$ cat src/rtl/ahb_rr_arbiter_pkg.sv
// Shared definitions for the three-master AHB round-robin arbiter:
// HTRANS encodings, arbiter FSM states, master count and small helpers.
package ahb_rr_arbiter_pkg;

  localparam int NM      = 3;
  localparam int CNT_W   = 4;

  typedef logic [1:0]       mst_idx_t;
  typedef logic [CNT_W-1:0] tenure_t;

  localparam tenure_t CNT_MAX = '1;

  typedef enum logic [1:0] {
    HTRANS_IDLE   = 2'b00,
    HTRANS_BUSY   = 2'b01,
    HTRANS_NONSEQ = 2'b10,
    HTRANS_SEQ    = 2'b11
  } htrans_e;

  typedef enum logic [1:0] {
    ST_PARK   = 2'b00,
    ST_OWN    = 2'b01,
    ST_LOCKED = 2'b10
  } arb_state_e;

  function automatic logic [NM-1:0] idx_to_onehot(input mst_idx_t idx);
    logic [NM-1:0] oh;
    oh = '0;
    oh[idx] = 1'b1;
    return oh;
  endfunction

endpackage

$ cat src/rtl/ahb_rr_arbiter_rr_pick.sv
// Round-robin priority selector: returns the first requester after the last
// owner in cyclic order 0->1->2->0; the last owner itself is checked last.
module rr_pick
  import ahb_rr_arbiter_pkg::*;
(
  input  logic [NM-1:0] req,
  input  mst_idx_t      last,
  output mst_idx_t      win
);

  mst_idx_t cand;
  logic     found;

  // NOTE: every variable written here gets a default first, so no path
  // through the loop can leave a value unassigned and infer a latch.
  always_comb begin
    win   = last;
    found = 1'b0;
    cand  = last;
    for (int i = 1; i <= NM; i++) begin
      cand = mst_idx_t'((int'(last) + i) % NM);
      if (!found && req[cand]) begin
        win   = cand;
        found = 1'b1;
      end
    end
  end

endmodule

$ cat src/rtl/ahb_rr_arbiter.sv
// AHB bus arbiter for three masters: round-robin grant with a tenure limit,
// locked-transfer support and address/data-phase muxing toward the bridge.
module ahb_rr_arbiter #(
  parameter int TENURE = 8,
  parameter int NM     = ahb_rr_arbiter_pkg::NM
) (
  input  logic               HCLK,
  input  logic               HRESETn,
  input  logic [NM-1:0]      HBUSREQ,
  input  logic [NM-1:0]      HLOCK,
  input  logic [2*NM-1:0]    HTRANSm,
  input  logic [32*NM-1:0]   HADDRm,
  input  logic [32*NM-1:0]   HWDATAm,
  input  logic [NM-1:0]      HWRITEm,
  input  logic               HREADY,
  output logic [NM-1:0]      HGRANT,
  output logic [1:0]         HMASTER,
  output logic               HMASTLOCK,
  output logic [1:0]         HTRANS,
  output logic [31:0]        HADDR,
  output logic               HWRITE,
  output logic [31:0]        HWDATA
);

  import ahb_rr_arbiter_pkg::*;

  localparam tenure_t TENURE_L = tenure_t'(TENURE);

  arb_state_e state_q, state_d;
  mst_idx_t   owner_q, owner_d;
  mst_idx_t   owner_dp_q, owner_dp_d;
  tenure_t    tenure_q, tenure_d;

  logic [1:0]  trans_a [NM];
  logic [31:0] addr_a  [NM];
  logic [31:0] wdata_a [NM];

  always_comb begin
    for (int i = 0; i < NM; i++) begin
      trans_a[i] = HTRANSm[2*i +: 2];
      addr_a[i]  = HADDRm[32*i +: 32];
      wdata_a[i] = HWDATAm[32*i +: 32];
    end
  end

  logic [1:0]    own_trans;
  logic [NM-1:0] others_req;
  mst_idx_t      pick_win;
  tenure_t       tenure_inc;
  tenure_t       tenure_step;

  assign own_trans  = trans_a[owner_q];
  assign others_req = HBUSREQ & ~idx_to_onehot(owner_q);

  rr_pick u_rr_pick (
    .req  (HBUSREQ),
    .last (owner_q),
    .win  (pick_win)
  );

  // Count the beat accepted on this edge, so the handover happens on the
  // edge that accepts the TENURE-th transfer rather than one beat later.
  assign tenure_inc  = (tenure_q == CNT_MAX) ? tenure_q : tenure_q + tenure_t'(1);
  assign tenure_step = own_trans[1] ? tenure_inc : tenure_q;

  always_comb begin
    state_d    = state_q;
    owner_d    = owner_q;
    owner_dp_d = owner_dp_q;
    tenure_d   = tenure_q;

    if (HREADY) begin
      owner_dp_d = owner_q;
      unique case (state_q)
        ST_PARK: begin
          owner_d  = (|HBUSREQ) ? pick_win : mst_idx_t'(0);
          tenure_d = '0;
          if (|HBUSREQ) begin
            state_d = HLOCK[pick_win] ? ST_LOCKED : ST_OWN;
          end
        end

        ST_OWN: begin
          if (!(|HBUSREQ)) begin
            state_d  = ST_PARK;
            owner_d  = '0;
            tenure_d = '0;
          end else if ((|others_req) &&
                       (!HBUSREQ[owner_q] || tenure_step >= TENURE_L)) begin
            owner_d  = pick_win;
            tenure_d = '0;
            state_d  = HLOCK[pick_win] ? ST_LOCKED : ST_OWN;
          end else begin
            tenure_d = tenure_step;
            state_d  = HLOCK[owner_q] ? ST_LOCKED : ST_OWN;
          end
        end

        ST_LOCKED: begin
          // The lock is held through the last SEQ beat of the locked burst.
          tenure_d = tenure_step;
          if (!HLOCK[owner_q] && (own_trans != HTRANS_SEQ)) begin
            state_d = ST_OWN;
          end
        end

        default: begin
          state_d  = ST_PARK;
          owner_d  = '0;
          tenure_d = '0;
        end
      endcase
    end
  end

  // NOTE: state registers use non-blocking assignments so every flop samples
  // the pre-edge values regardless of the order the statements are written.
  always_ff @(posedge HCLK or negedge HRESETn) begin
    if (!HRESETn) begin
      state_q    <= ST_PARK;
      owner_q    <= '0;
      owner_dp_q <= '0;
      tenure_q   <= '0;
    end else begin
      state_q    <= state_d;
      owner_q    <= owner_d;
      owner_dp_q <= owner_dp_d;
      tenure_q   <= tenure_d;
    end
  end

  assign HGRANT    = idx_to_onehot(owner_q);
  assign HMASTER   = owner_q;
  assign HMASTLOCK = (state_q == ST_LOCKED);
  assign HTRANS    = own_trans;
  assign HADDR     = addr_a[owner_q];
  assign HWRITE    = HWRITEm[owner_q];
  assign HWDATA    = wdata_a[owner_dp_q];

endmodule

$ cat config.mk
export PLATFORM = ihp-sg13g2
export DESIGN_NAME = ahb_rr_arbiter
export DESIGN_NICKNAME = d
export VERILOG_FILES = /design/src/rtl/ahb_rr_arbiter_pkg.sv /design/src/rtl/ahb_rr_arbiter_rr_pick.sv /design/src/rtl/ahb_rr_arbiter.sv
export SDC_FILE = /design/constraint.sdc
export NUM_CORES = 1
export LEC_CHECK = 0
export BUFFER_PORTS_ARGS = -buffer_cell sg13g2_buf_2
export CORE_ASPECT_RATIO = 1.25
export CORE_MARGIN = 30
export CORE_UTILIZATION = 34
export DETAILED_ROUTE_END_ITERATION = 6
export MAX_ROUTING_LAYER = Metal4
export PLACE_DENSITY = 0.78
export SLEW_MARGIN = 10
export SYNTH_ARGS = -nofsm -noshare
export SYNTH_HDL_FRONTEND = slang
export SYNTH_SLANG_ARGS = --single-unit
$ cat constraint.sdc
create_clock -name HCLK -period 1.5 [get_ports HCLK]
set_input_delay 0.45 -clock HCLK [delete_from_list [all_inputs] [get_ports HCLK]]
set_output_delay 0.45 -clock HCLK [all_outputs]
set_load 0.02 [all_outputs]
* Word-level counts from Yosys, hierarchy flattened *
Cells that the tools add are included.

storage, ports and cells
  word-level logic and storage cells = 93
  register bits after elaboration = 10
  bits of input ports = 210

cells by class
  eq/ne operators = 7
  div/mod/pow operators = 3
  bitwise gates (word level) = 5
  add/sub/neg operators = 4
  muxes and demuxes = 46
  reduce and logical (&&, ||, !) cells = 15
  order comparisons = 9

operators with widths
  cell                                                                  count
  32-bit binary-select mux with 2-bit select                            2
  32-bit 2-to-1 mux                                                     4
  32-bit by 3-bit modulo with 32-bit output, second input constant      3
  2-bit 2-to-1 mux                                                      14
  4-bit 2-to-1 mux                                                      4
  2-bit by 3-bit < comparator with 1-bit output, second input constant  5
  1-bit binary-select mux with 2-bit select                             7
  2-bit case mux with 3 select lines                                    2
  1-bit 2-to-1 mux                                                      10
  4-bit case mux with 2 select lines                                    1
  2-bit by 2-bit adder with 3-bit output, second input constant         2
  3-bit greater-or-equal comparator, second input constant              2
  2-bit inverter with 3-bit output                                      2
  3-bit AND reduction                                                   2
  3-bit OR reduction                                                    2
  1-bit logical AND                                                     5
  4-bit by 1-bit adder with 4-bit output, second input constant         1
  2-bit binary-select mux with 2-bit select                             1
  4-bit == test, second input constant                                  1
  4-bit greater-or-equal comparator, second input constant              1
  1-bit logical NOT                                                     4
  2-bit != test, second input constant                                  2
  2-bit by 1-bit adder with 3-bit output, second input constant         1
  3-bit AND                                                             1
  10 further kinds                                                      10

* Logic depth before layout (Yosys ltp) *
Gate-level depths: netlist of the first run.

  depth in word-level cells = 17
  gate-level depth with buffers = 9
  mapped depth without buffers = 7

* Modules after synthesis *
Synthesis of the first run repeated with hierarchy kept, for this count alone.

second synthesis, totals
  cells, all modules = 392
  area, all modules = 3895.3 um2

by module, submodules not included
  module          area each (um2)  cells each  instances
  ahb_rr_arbiter  3801.0           381         1
  rr_pick         94.3             11          1

* Worst setup path after synthesis of the first run *
OpenSTA, ideal clock, no wires.

  path type = input-to-reg
  start point = in HTRANSm[3]
  end point = reg owner_q[1], in the netlist HMASTER[1]
  required time = 1.381 ns
  stages = 8
  data arrival time = 1.453 ns
  buffers on the path = 1
  slack = -0.072 ns
  library setup time = 0.119 ns
  cells stage by stage = nor2b_1 mux2_2 buf_8 nand4_1 a221oi_1 o21ai_1 or2_1 mux2_1

between the ends
  cells in the longest elaborated chain, start to end = 9

RTL lines
  element                                              line                   RTL
  from (decl)                                          ahb_rr_arbiter.sv:11   input logic [2*NM-1:0] HTRANSm,
  2-bit binary-select mux with 2-bit select            ahb_rr_arbiter.sv:52   assign own_trans = trans_a[owner_q];
  2-bit 2-to-1 mux (implied by the code) (2 in a row)  ahb_rr_arbiter.sv:52
  net HTRANS[1]                                        ahb_rr_arbiter.sv:19   output logic [1:0] HTRANS,
  4-bit 2-to-1 mux                                     ahb_rr_arbiter.sv:64   assign tenure_step = own_trans[1] ? tenure_inc : tenure_q;
  4-bit greater-or-equal comparator                    ahb_rr_arbiter.sv:89   (!HBUSREQ[owner_q] || tenure_step >= TENURE_L)) begin
  1-bit logical OR                                     ahb_rr_arbiter.sv:89
  1-bit logical AND                                    ahb_rr_arbiter.sv:88   end else if ((|others_req) &&
  3-bit != test (no line)                              --
  3-bit AND reduction (no line)                        --
  to (signal assigned)                                 ahb_rr_arbiter.sv:126  owner_q <= owner_d;
  to (decl)                                            ahb_rr_arbiter.sv:30   mst_idx_t owner_q, owner_d;

The timed path passes the listed nets, and every way through them passes these cells. The select of a mux whose other input is x is not followed.
A chain may end at the register's enable or synchronous reset.

* Final worst setup path of the first run *
  start point = reg owner_q[1], in the netlist HMASTER[1]
  end point = out HADDR[22]

between the ends
  cells in the longest elaborated chain, start to end = 4

RTL lines
  element                                                 line                   RTL
  2-bit inverter with 3-bit output (implied by the code)  ahb_rr_arbiter.sv:136  assign HADDR = addr_a[owner_q];
  32-bit binary-select mux with 2-bit select              ahb_rr_arbiter.sv:136
  32-bit 2-to-1 mux (implied by the code) (2 in a row)    ahb_rr_arbiter.sv:136
  to (decl)                                               ahb_rr_arbiter.sv:20   output logic [31:0] HADDR,

Every way passes these cells. The select of a mux whose other input is x is not followed.

==> impl_metrics.yaml, run 1 <==
sta:
  setup_viol: 0
  timing.final.crit_share_pct: 96.7
  drv_fanout: 0
  worst_slack_ns: 0.0494
  tightest_slew_ns: 0.228
  drv_slew: 0
  timing.hold.ws_ns: 0.321
  post-route-min-period_ns: 1.45
  hold_violations: 0
  fin_skew_ns: 0.000892
  max_freq_ghz: 0.689
  slew_headroom_pct: 90.9
drt:
  vias: 3867
  drt_iter0_drc: 159
  ant_nets: 0
  drc: 0
  wire_per_inst_um: 30.1
  drt-pass1-iter-count: 4
  vias_per_cell: 5.33
  drt-total-wl_um: 21800
critical_path:
  cp_max_fo: 8
  crit_arrival_ns: 1.00
  cp.required_ns: 1.05
  critPathCaptureType: "output port"
  crit_chain: "buf_8, nor2b_2, buf_8, buf_4, nand2_1, o21ai_1, buf_2"
  criticalPathCategory: "reg -> out"
  crit_top_cell: "buf_8"
  max_stage_delay_ns: 0.21
  slowest_stage: "dfrbpq_2"
  start_kind: "register"
clock_network:
  cts_tree: "built"
  cts_hold_buf: 0
  cts_made_buffers: 3
  worstSkewPairLatency_ns: 0.16
  numClockSinks: 10
  h-tree-depth: 1
  clk_pin_slew_ns: 0.04
  cts_root_buffer: "buf_4"
  clockBufferDepth: 2
yosys:
  netlist_instances: 407
  syn_nets: 617
  syn-cell-area_um2: 4000
  synth.avg_cell_area_um2: 9.82
  synthDistinctLibCells: 25
  ys_seq_area_share_pct: 12.3
  synth_seq_cells: 10
  yosysWarnings: 1
layout:
  fin_nets: 937
  syn_to_final_growth_pct: 77.5
  fillerInstances: 705
  layout_commonest_cell: "buf_2"
  utilization_pct: 60.8
  drive_gt1_share_pct: 46.5
  n_antenna_cell: 0
  final_cell_mix: "buf_2 (306), o21ai_1 (77), nand2_1 (74)"
power_and_ir_drop:
  p_leak_uw: 0.333
  vdd_ir_drop_max_mv: 6.64
  total_power_uw: 4600
  cellPowerDensity_nw_per_um2: 648
global_route:
  grt_pass1_wl_um: 29600
  grt_pass1_vias: 3805
  grt_usage_pct: 13.3
  grt_max_degree: 9
  antenna_found_initial: 0
  grt.overflow.total: 0
placement:
  io_buffers: 282
  hpwlAfterDp_um: 19900
  gp_congestion: 0.807
  dpl_worst_slack_ns: -0.0437
floorplanning:
  nWellTaps: 0
  initial_core_util_pct: 34.3
  rows: 32
  dieWidth_um: 157
  coreArea_um2: 11700
  ios: 283
  die_y_um: 181
  dieArea_um2: 28400
status:
  status: "completed"
job:
  cap_violations: 0
worst_hold_path:
  hold_path_class: "reg -> reg"
-- routing by layer --
metal	part of all wire, %	track usage (%)	routed length, um
Metal3	52	17.5	11400
Metal4	2.6	0.282	565
Metal5	0	-	0
Metal2	45	21.0	9840
-- cells by family after synthesis --
logic type | after synthesis | synth area share (%)
simple gates | 188 | 39.3
buf+inv | 43 | 8.17
flops | 10 | 12.3
compound gates | 158 | 36.6
mux | 8 | 3.68
-- where the power goes --
part	internal [uW]	switching (uW)
registers	505	76.4
logic	1630	2250
clock network	73.2	53.6
-- metrics by stage --
step	cells	instance area (um^2)	setup TNS (ns)
after floorplan	407	4000	-0.0266
after CTS	724	6930	0
after global placement	719	6840	-0.00295
final	725	7090	0
after detailed placement	719	6840	-0.0437
after global routing	725	7090	-0.0584
-- worst max-delay path, delay by kind of cell (launching register included) --
kind	cells	cell delay [ns]
flops	1	0.21
buf+inv	4	0.44
compound gates	1	0.06
simple gates	2	0.14
-- synth_stat cells --
cell	number	area [um^2]
nand4_1	2	21.8
and4_1	1	14.5
or2_1	4	36.3
dfrbpq_1	10	490
and3_1	3	38.1
mux2_1	7	127
a21oi_1	73	662
a221oi_1	3	43.5
nand3_1	4	36.3
a21o_1	2	25.4
and2_1	6	54.4
buf_2	1	9.07
nand3b_1	1	12.7
nor2_1	13	94.3
nand2b_1	7	63.5
nor2b_1	72	653
a22oi_1	3	32.5
nand2_1	74	537
o21ai_1	77	699
nor3_1	1	9.07
buf_1	34	247
mux2_2	1	20.0
buf_8	1	23.6
inv_1	6	32.7
buf_4	1	14.5
-- state kept, by name (all words and copies together) (netlist names) --
| register | flops |
|---|---|
| state_q | 2 |
| tenure_q | 4 |
| owner_dp_q | 2 |
| HMASTER | 2 |
-- final timing paths --
kind / from / endpoint / slack [ns] / cells after the start
min in group asynchronous: HRESETn / owner_dp_q[0] / 0.47 / 1
min: tenure_q[0] / tenure_q[0] / 0.32 / 2
max: HMASTER[1] / HADDR[22] / 0.05 / 7
max in group asynchronous: HRESETn / HMASTER[1] / 0.74 / 2
min reg2reg: tenure_q[0] / tenure_q[0] / 0.32 / 2
max reg2reg: HMASTER[1] / state_q[1] / 0.11 / 10
-- layout make-up --
class                      count  area [um^2]  area share (%)
timing repair buffer         352         3310            46.7
multi-input combinational    354         3210            45.2
sequential                    10          495            6.98
clock buffer                   3         43.5           0.614
inverter                       6         32.7           0.460
-- what timing repair did --
| action | CTS | global route |
|---|---|---|
| resized for setup | 12 | 39 |
| setup buffers | 2 | 1 |
| cloned | 0 | 0 |
| pin swaps | 1 | 6 |
| endpoints found under the setup margin | 52 | 55 |
No activity file was read; power rests on OpenSTA's default activity.
==> run 2: changes to the inputs <==
--- a/config.mk
+++ b/config.mk
@@ -10,8 +10,9 @@
 export CORE_MARGIN = 30
 export CORE_UTILIZATION = 34
 export DETAILED_ROUTE_END_ITERATION = 6
+export GPL_TIMING_DRIVEN = 0
 export MAX_ROUTING_LAYER = Metal4
-export PLACE_DENSITY = 0.78
+export PLACE_DENSITY = 0.85
 export SLEW_MARGIN = 10
 export SYNTH_ARGS = -nofsm -noshare
 export SYNTH_HDL_FRONTEND = slang
==> constraint.sdc (replaced) <==
create_clock -name HCLK -period 1.5 [get_ports HCLK]
set_input_delay 0.075 -clock HCLK [delete_from_list [all_inputs] [get_ports HCLK]]
set_output_delay 0.075 -clock HCLK [all_outputs]
set_load 0.02 [all_outputs]
==> run 2 against run 1 <==
  * Via count grew 5.4%
  * Highest routed layer unchanged
  * Count of clock-buffer cells in the layout did not move
  * Largest power group unchanged
  * Sequential power fell by 3%
  * Flip-flop and latch count unchanged
  * Largest cell class unchanged
  * Clock skew barely moved
==> impl_metrics.yaml, run 2 (synthesized netlist as in run 1, its figures left out) <==
floorplanning:
  die_y_um: 181
  nWellTaps: 0
  rows: 32
  coreArea_um2: 11700
  ios: 283
  dieArea_um2: 28400
  dieWidth_um: 157
  initial_core_util_pct: 34.3
global_route:
  gr-max-usage-layer: "Metal2"
  grt_pass1_wl_um: 31100
  grt_max_degree: 9
  grt.overflow.total: 0
  grt_pass1_vias: 3920
  metal2_usage_pct: 22.0
  use_metal4_pct: 0.360
  grt_usage_pct: 14.0
  antenna_found_initial: 0
  metal3_usage_pct: 18.6
critical_path:
  critPathTopFamily: "buffers and inverters"
  crit_arrival_ns: 1.48
  reg2reg_slack_ns: 0.06
  slowest_stage: "dfrbpq_2"
  critPathCaptureType: "register"
  r2r_start: "HMASTER[1]"
  crit_chain: "buf_4, buf_4, buf_2, buf_4, nor2b_1, mux2_1, nand3_1, nand4_1, buf_1, nor2_2, a22oi_1, o21ai_1"
  crit_top_cell: "buf_4"
  crit_buf_inv: 5
  max_stage_delay_ns: 0.21
  cp_max_fo: 8
  cp-startpoint: "HMASTER[1]"
  start_kind: "register"
  cp.required_ns: 1.54
  criticalPathCategory: "reg -> reg"
layout:
  drive_gt1_share_pct: 44.6
  fin_area_um2: 7010
  n_antenna_cell: 0
  syn_to_final_growth_pct: 75.4
  final_cell_mix: "buf_2 (299), o21ai_1 (77), nand2_1 (74)"
  layout_commonest_cell: "buf_2"
  top_register: "tenure_q"
  fin_nets: 938
  largest_register_ffs: 4
drt:
  wire_per_inst_um: 31.8
  vias: 4077
  ant_nets: 0
  drt-total-wl_um: 23100
  drt-pass1-iter-count: 4
  drt_iter0_drc: 327
  drc: 0
  vias_per_cell: 5.62
clock_network:
  clockBufferDepth: 2
  cts_root_buffer: "buf_4"
  numClockSinks: 10
  cts_tree: "built"
  cts_hold_buf: 0
  h-tree-depth: 1
  clk_pin_slew_ns: 0.04
  cts_made_buffers: 3
  worstSkewPairLatency_ns: 0.16
power_and_ir_drop:
  vdd_ir_drop_max_mv: 21.7
  pwr-share-clk_pct: 2.7
  comb_power_share_pct: 85.0
  p_int_uw: 2150
  p_leak_uw: 0.344
  power_frac_seq_pct: 12.3
  total_power_uw: 4610
  swShare_pct: 53.5
  cellPowerDensity_nw_per_um2: 658
  switching_power_uw: 2470
sta:
  timing.final.crit_share_pct: 95.9
  fin_skew_ns: 0.000483
  slew_headroom_pct: 90.8
  worst_slack_ns: 0.0617
  drv_slew: 0
  timing.hold.ws_ns: 0.0949
  setup_viol: 0
  hold_violations: 0
  post-route-min-period_ns: 1.44
  tightest_slew_ns: 0.230
  drv_fanout: 0
  fin_setup_tns_ns: 0
  max_freq_ghz: 0.695
worst_hold_path:
  hold_path_class: "in -> async"
placement:
  io_buffers: 280
  hpwlAfterDp_um: 21000
  placed_area_um2: 6780
  gp_congestion: 0.814
  dpl_worst_slack_ns: -0.179
status:
  status: "completed"
job:
  cap_violations: 0
## run 2: final cells by class
| cell class | instances | area, um^2 |
|---|---|---|
| fillers | 673 | 4660 |
| inverters | 6 | 32.7 |
| flip-flops and latches | 10 | 494 |
| clock buffers | 3 | 43.5 |
| multi-input cells | 354 | 3190 |
| repair buffers | 316 | 2950 |
| plain buffers | 37 | 308 |
## run 2: worst reg2reg max path, stage delays in order (launching register included)
cell and delay [ns]:
dfrbpq_2 0.21, buf_4 0.10, buf_4 0.11, buf_2 0.09, buf_4 0.11, nor2b_1 0.04, mux2_1 0.14, nand3_1 0.06
nand4_1 0.13, buf_1 0.12, nor2_2 0.07, a22oi_1 0.09, o21ai_1 0.05
## run 2: power by group through the flow
stage	sequential (uW)	clock, uW	combinational (uW)
after floorplan	554	0	2070
after detailed placement	563	0	3700
after global routing	576	139	4210
after global placement	557	0	3450
final	566	125	3920
after CTS	563	128	3800
## run 2: metrics by stage
step           utilization (%)  cells
6_report                  60.1    726
5_1_grt                   60.1    726
4_1_cts                   59.2    725
3_5_place_dp              58.1    720
3_3_place_gp              56.0    687
2_1_floorplan                -    407
## run 2: metal layers
| metal | routed length [um] | vias to the layer above |
|---|---|---|
| Metal1 | - | 2031 |
| Metal2 | 9490 | 1830 |
| Metal3 | 12300 | 216 |
| Metal4 | 1290 | 0 |
| Metal5 | 0 | - |
## run 2: repair_timing
| item | 4_1_cts | 5_1_grt |
|---|---|---|
| gates cloned | 0 | 0 |
| resized for setup | 29 | 25 |
| setup buffers | 2 | 1 |
| endpoints found under the hold margin | 0 | 0 |
| pin swaps | 2 | 3 |
| endpoints found under the setup margin | 45 | 59 |
## run 2: path summary, 6_finish.rpt
kind                          endpoint  cells past startpoint
setup / recovery            state_q[0]                     12
hold / removal             tenure_q[0]                      1
setup reg to reg            state_q[0]                     12
hold reg to reg            tenure_q[0]                      2
max in group asynchronous  tenure_q[1]                      2
min in group HCLK           state_q[1]                      3
==> run 3: changes to the inputs <==
--- a/config.mk
+++ b/config.mk
@@ -12,8 +12,10 @@
 export DETAILED_ROUTE_END_ITERATION = 6
 export GPL_TIMING_DRIVEN = 0
 export MAX_ROUTING_LAYER = Metal4
-export PLACE_DENSITY = 0.85
+export PLACE_DENSITY = 0.86
+export REMOVE_ABC_BUFFERS = 1
 export SLEW_MARGIN = 10
 export SYNTH_ARGS = -nofsm -noshare
 export SYNTH_HDL_FRONTEND = slang
+export SYNTH_HIERARCHICAL = 1
 export SYNTH_SLANG_ARGS = --single-unit
==> run 3 against run 2 <==
  * Critical path depth down 5
  * Cell area decreased by 3.9%
  * First-iteration DRC count decreased by 10%
  * Worst setup slack worse by 0.0013 ns
  * Die area is 1.6% lower
  * Via count is 8.0% lower
  * Maximum frequency hardly changed
  * Count of clock-buffer cells in the layout unchanged
  * Combinational power shrank 18%
==> impl_metrics.yaml, run 3 <==
status:
  status: "completed"
yosys:
  yosysWarnings: 4
  synthMuxAreaShare_pct: 5.64
  synth-compound-area-share_pct: 37.2
  netlist_instances: 392
  yosysTopAreaCell: "a21oi_1"
  ys_top_cells_by_count: "nand2_1 (76), a21oi_1 (72), o21ai_1 (71)"
  ys_top_cells_by_area: "a21oi_1 (17%), o21ai_1 (17%), nor2b_1 (16%)"
  synth_seq_cells: 10
  synthDistinctLibCells: 20
  synth.avg_cell_area_um2: 9.94
  yosysTopAreaCellShare_pct: 16.8
  synth.most_common_cell: "nand2_1"
  syn-cell-area_um2: 3900
  synth-xor-area-share_pct: 0
  synth-simple-area-share_pct: 36.7
  ys_seq_area_share_pct: 12.6
  synth_comb_area_leader: "compound AO/OA/AOI/OAI gates"
  synth_ff_type: "dfrbpq_1"
drt:
  ant_nets: 0
  drt-total-wl_um: 21800
  wl_metal4_um: 583
  vias: 3751
  drc: 0
  drt_iter0_drc: 294
  wl_metal2_um: 7440
  wl_metal3_um: 13800
  wire_per_inst_um: 31.2
  vias_per_cell: 5.37
  drt-pass1-iter-count: 4
floorplanning:
  nWellTaps: 0
  dieArea_um2: 28000
  coreArea_um2: 11100
  dieWidth_um: 156
  rows: 31
  die_y_um: 180
  initial_core_util_pct: 35.0
  ios: 283
layout:
  syn_to_final_growth_pct: 73.0
  fillerInstances: 636
  drive_gt1_share_pct: 44.3
  ff_latch_area_um2: 495
  largest_register_ffs: 4
  final_cells: 699
  layout_commonest_cell: "buf_2"
  top_register: "tenure_q"
  final_cell_mix: "buf_2 (293), nand2_1 (74), a21oi_1 (72)"
  fin_nets: 911
  fin_area_um2: 6740
  multiInputGateArea_um2: 3100
  n_antenna_cell: 0
critical_path:
  reg2reg_slack_ns: 0.06
  r2r-end: "tenure_q[2]"
  critPathCaptureType: "register"
  start_kind: "register"
  cp_max_fo: 8
  rr_worst_depth: 7
  r2r_start: "HMASTER[1]"
  criticalPathCategory: "reg -> reg"
  crit_arrival_ns: 1.47
  cp.required_ns: 1.53
power_and_ir_drop:
  total_power_uw: 3920
  cellPowerDensity_nw_per_um2: 582
  vdd_ir_drop_max_mv: 3.97
  p_leak_uw: 0.324
placement:
  dp.cells: 692
  gp_congestion: 0.850
  hpwlAfterDp_um: 19800
  io_buffers: 282
  placed_area_um2: 6570
sta:
  rsz0062_at_grt: "yes"
  timing.final.crit_share_pct: 96.0
  setup_viol: 0
  max_freq_ghz: 0.695
  drv_fanout: 0
  slew_headroom_pct: 91.2
  tightest_slew_ns: 0.221
  fin_skew_ns: 0.000177
  hold_violations: 0
  drv_slew: 0
  post-route-min-period_ns: 1.44
clock_network:
  cts_root_buffer: "buf_4"
  cts_tree: "built"
  clockBufferDepth: 2
  h-tree-depth: 1
  clk_pin_slew_ns: 0.04
  numClockSinks: 10
  worstSkewPairLatency_ns: 0.16
  cts_made_buffers: 3
  cts_hold_buf: 0
global_route:
  grt_usage_pct: 13.7
  antenna_found_initial: 0
  grt.overflow.total: 0
  grt_pass1_vias: 3596
  grt_pass1_wl_um: 28900
  grt_max_degree: 9
job:
  cap_violations: 0
worst_hold_path:
  hold_path_class: "in -> async"
## run 3: cell types whose count changed after synthesis, moves of 3 or more
| cell | previous run | this run |
|---|---|---|
| mux2_1 | 7 | 11 |
| o21ai_1 | 77 | 71 |
| nor2_1 | 13 | 7 |
| and2_1 | 6 | 3 |
| nand2b_1 | 7 | 0 |
| nor3_1 | 1 | 5 |
| inv_1 | 6 | 10 |
## run 3: repair_timing
| item | in CTS | in global routing |
|---|---|---|
| pin swaps | 2 | 7 |
| setup endpoints to repair | 25 | 28 |
| setup buffers | 3 | 4 |
| resized for setup | 15 | 17 |
## run 3: per-layer routing
layer   vias to the layer above  share of wire (%)  track usage, %
Metal1                     1960                  -               -
Metal4                        0                2.7               0
Metal2                     1650                 34            16.8
Metal3                      141                 63            21.8
Metal5                        -                  0               -
## run 3: through the flow
stage	utilization, %	setup slack (ns)	setup TNS [ns]	hold slack, ns
after detailed placement	59.0	-0.301	-1.66	0.266
after CTS	59.7	0.00416	0	0.0919
after global placement	55.7	-1.73	-84.62	0.316
after floorplan	-	-1.17	-42.30	0.172
final	60.5	0.0604	0	0.0957
after global routing	60.5	-0.0557	-0.190	0.0883
## run 3: logic make-up (layout without fill, tap and decap cells)
logic type | Yosys count | after routing
flops | 10 | 10
buf+inv | 43 | 350
simple gates | 172 | 172
mux | 12 | 12
compound gates | 155 | 155
## run 3: worst max path at each step
stage                           from          end  slack, ns  cells past startpoint
after floorplan           HMASTER[1]   state_q[0]      -1.17                      6
after global placement    HMASTER[1]   state_q[0]      -1.73                      6
after detailed placement  HMASTER[1]   HMASTER[0]      -0.30                      9
after CTS                 HMASTER[1]   HMASTER[0]      0.004                      8
after global routing      HMASTER[1]  tenure_q[0]      -0.06                      7
final                     HMASTER[1]  tenure_q[2]       0.06                      7
## run 3: worst max-delay path, stage by stage, from the launching register on
cell and delay [ns]:
dfrbpq_2 0.23, buf_4 0.13, mux2_1 0.16, mux2_2 0.18, a221oi_1 0.19, o21ai_1 0.16
buf_1 0.12, a221oi_1 0.13
## run 3: cell type report
cell class / instances / share of cell area, %
sequential: 10 / 7.35
inverter: 10 / 0.808
multi-input combinational: 339 / 46.0
clock buffer: 3 / 0.646
timing repair buffer: 337 / 45.2
## run 3: power breakdown
group | total, uW | internal, uW | switching, uW
sequential | 574 | 495 | 79.1
combinational | 3220 | 1270 | 1950
clock | 124 | 73.1 | 51.0
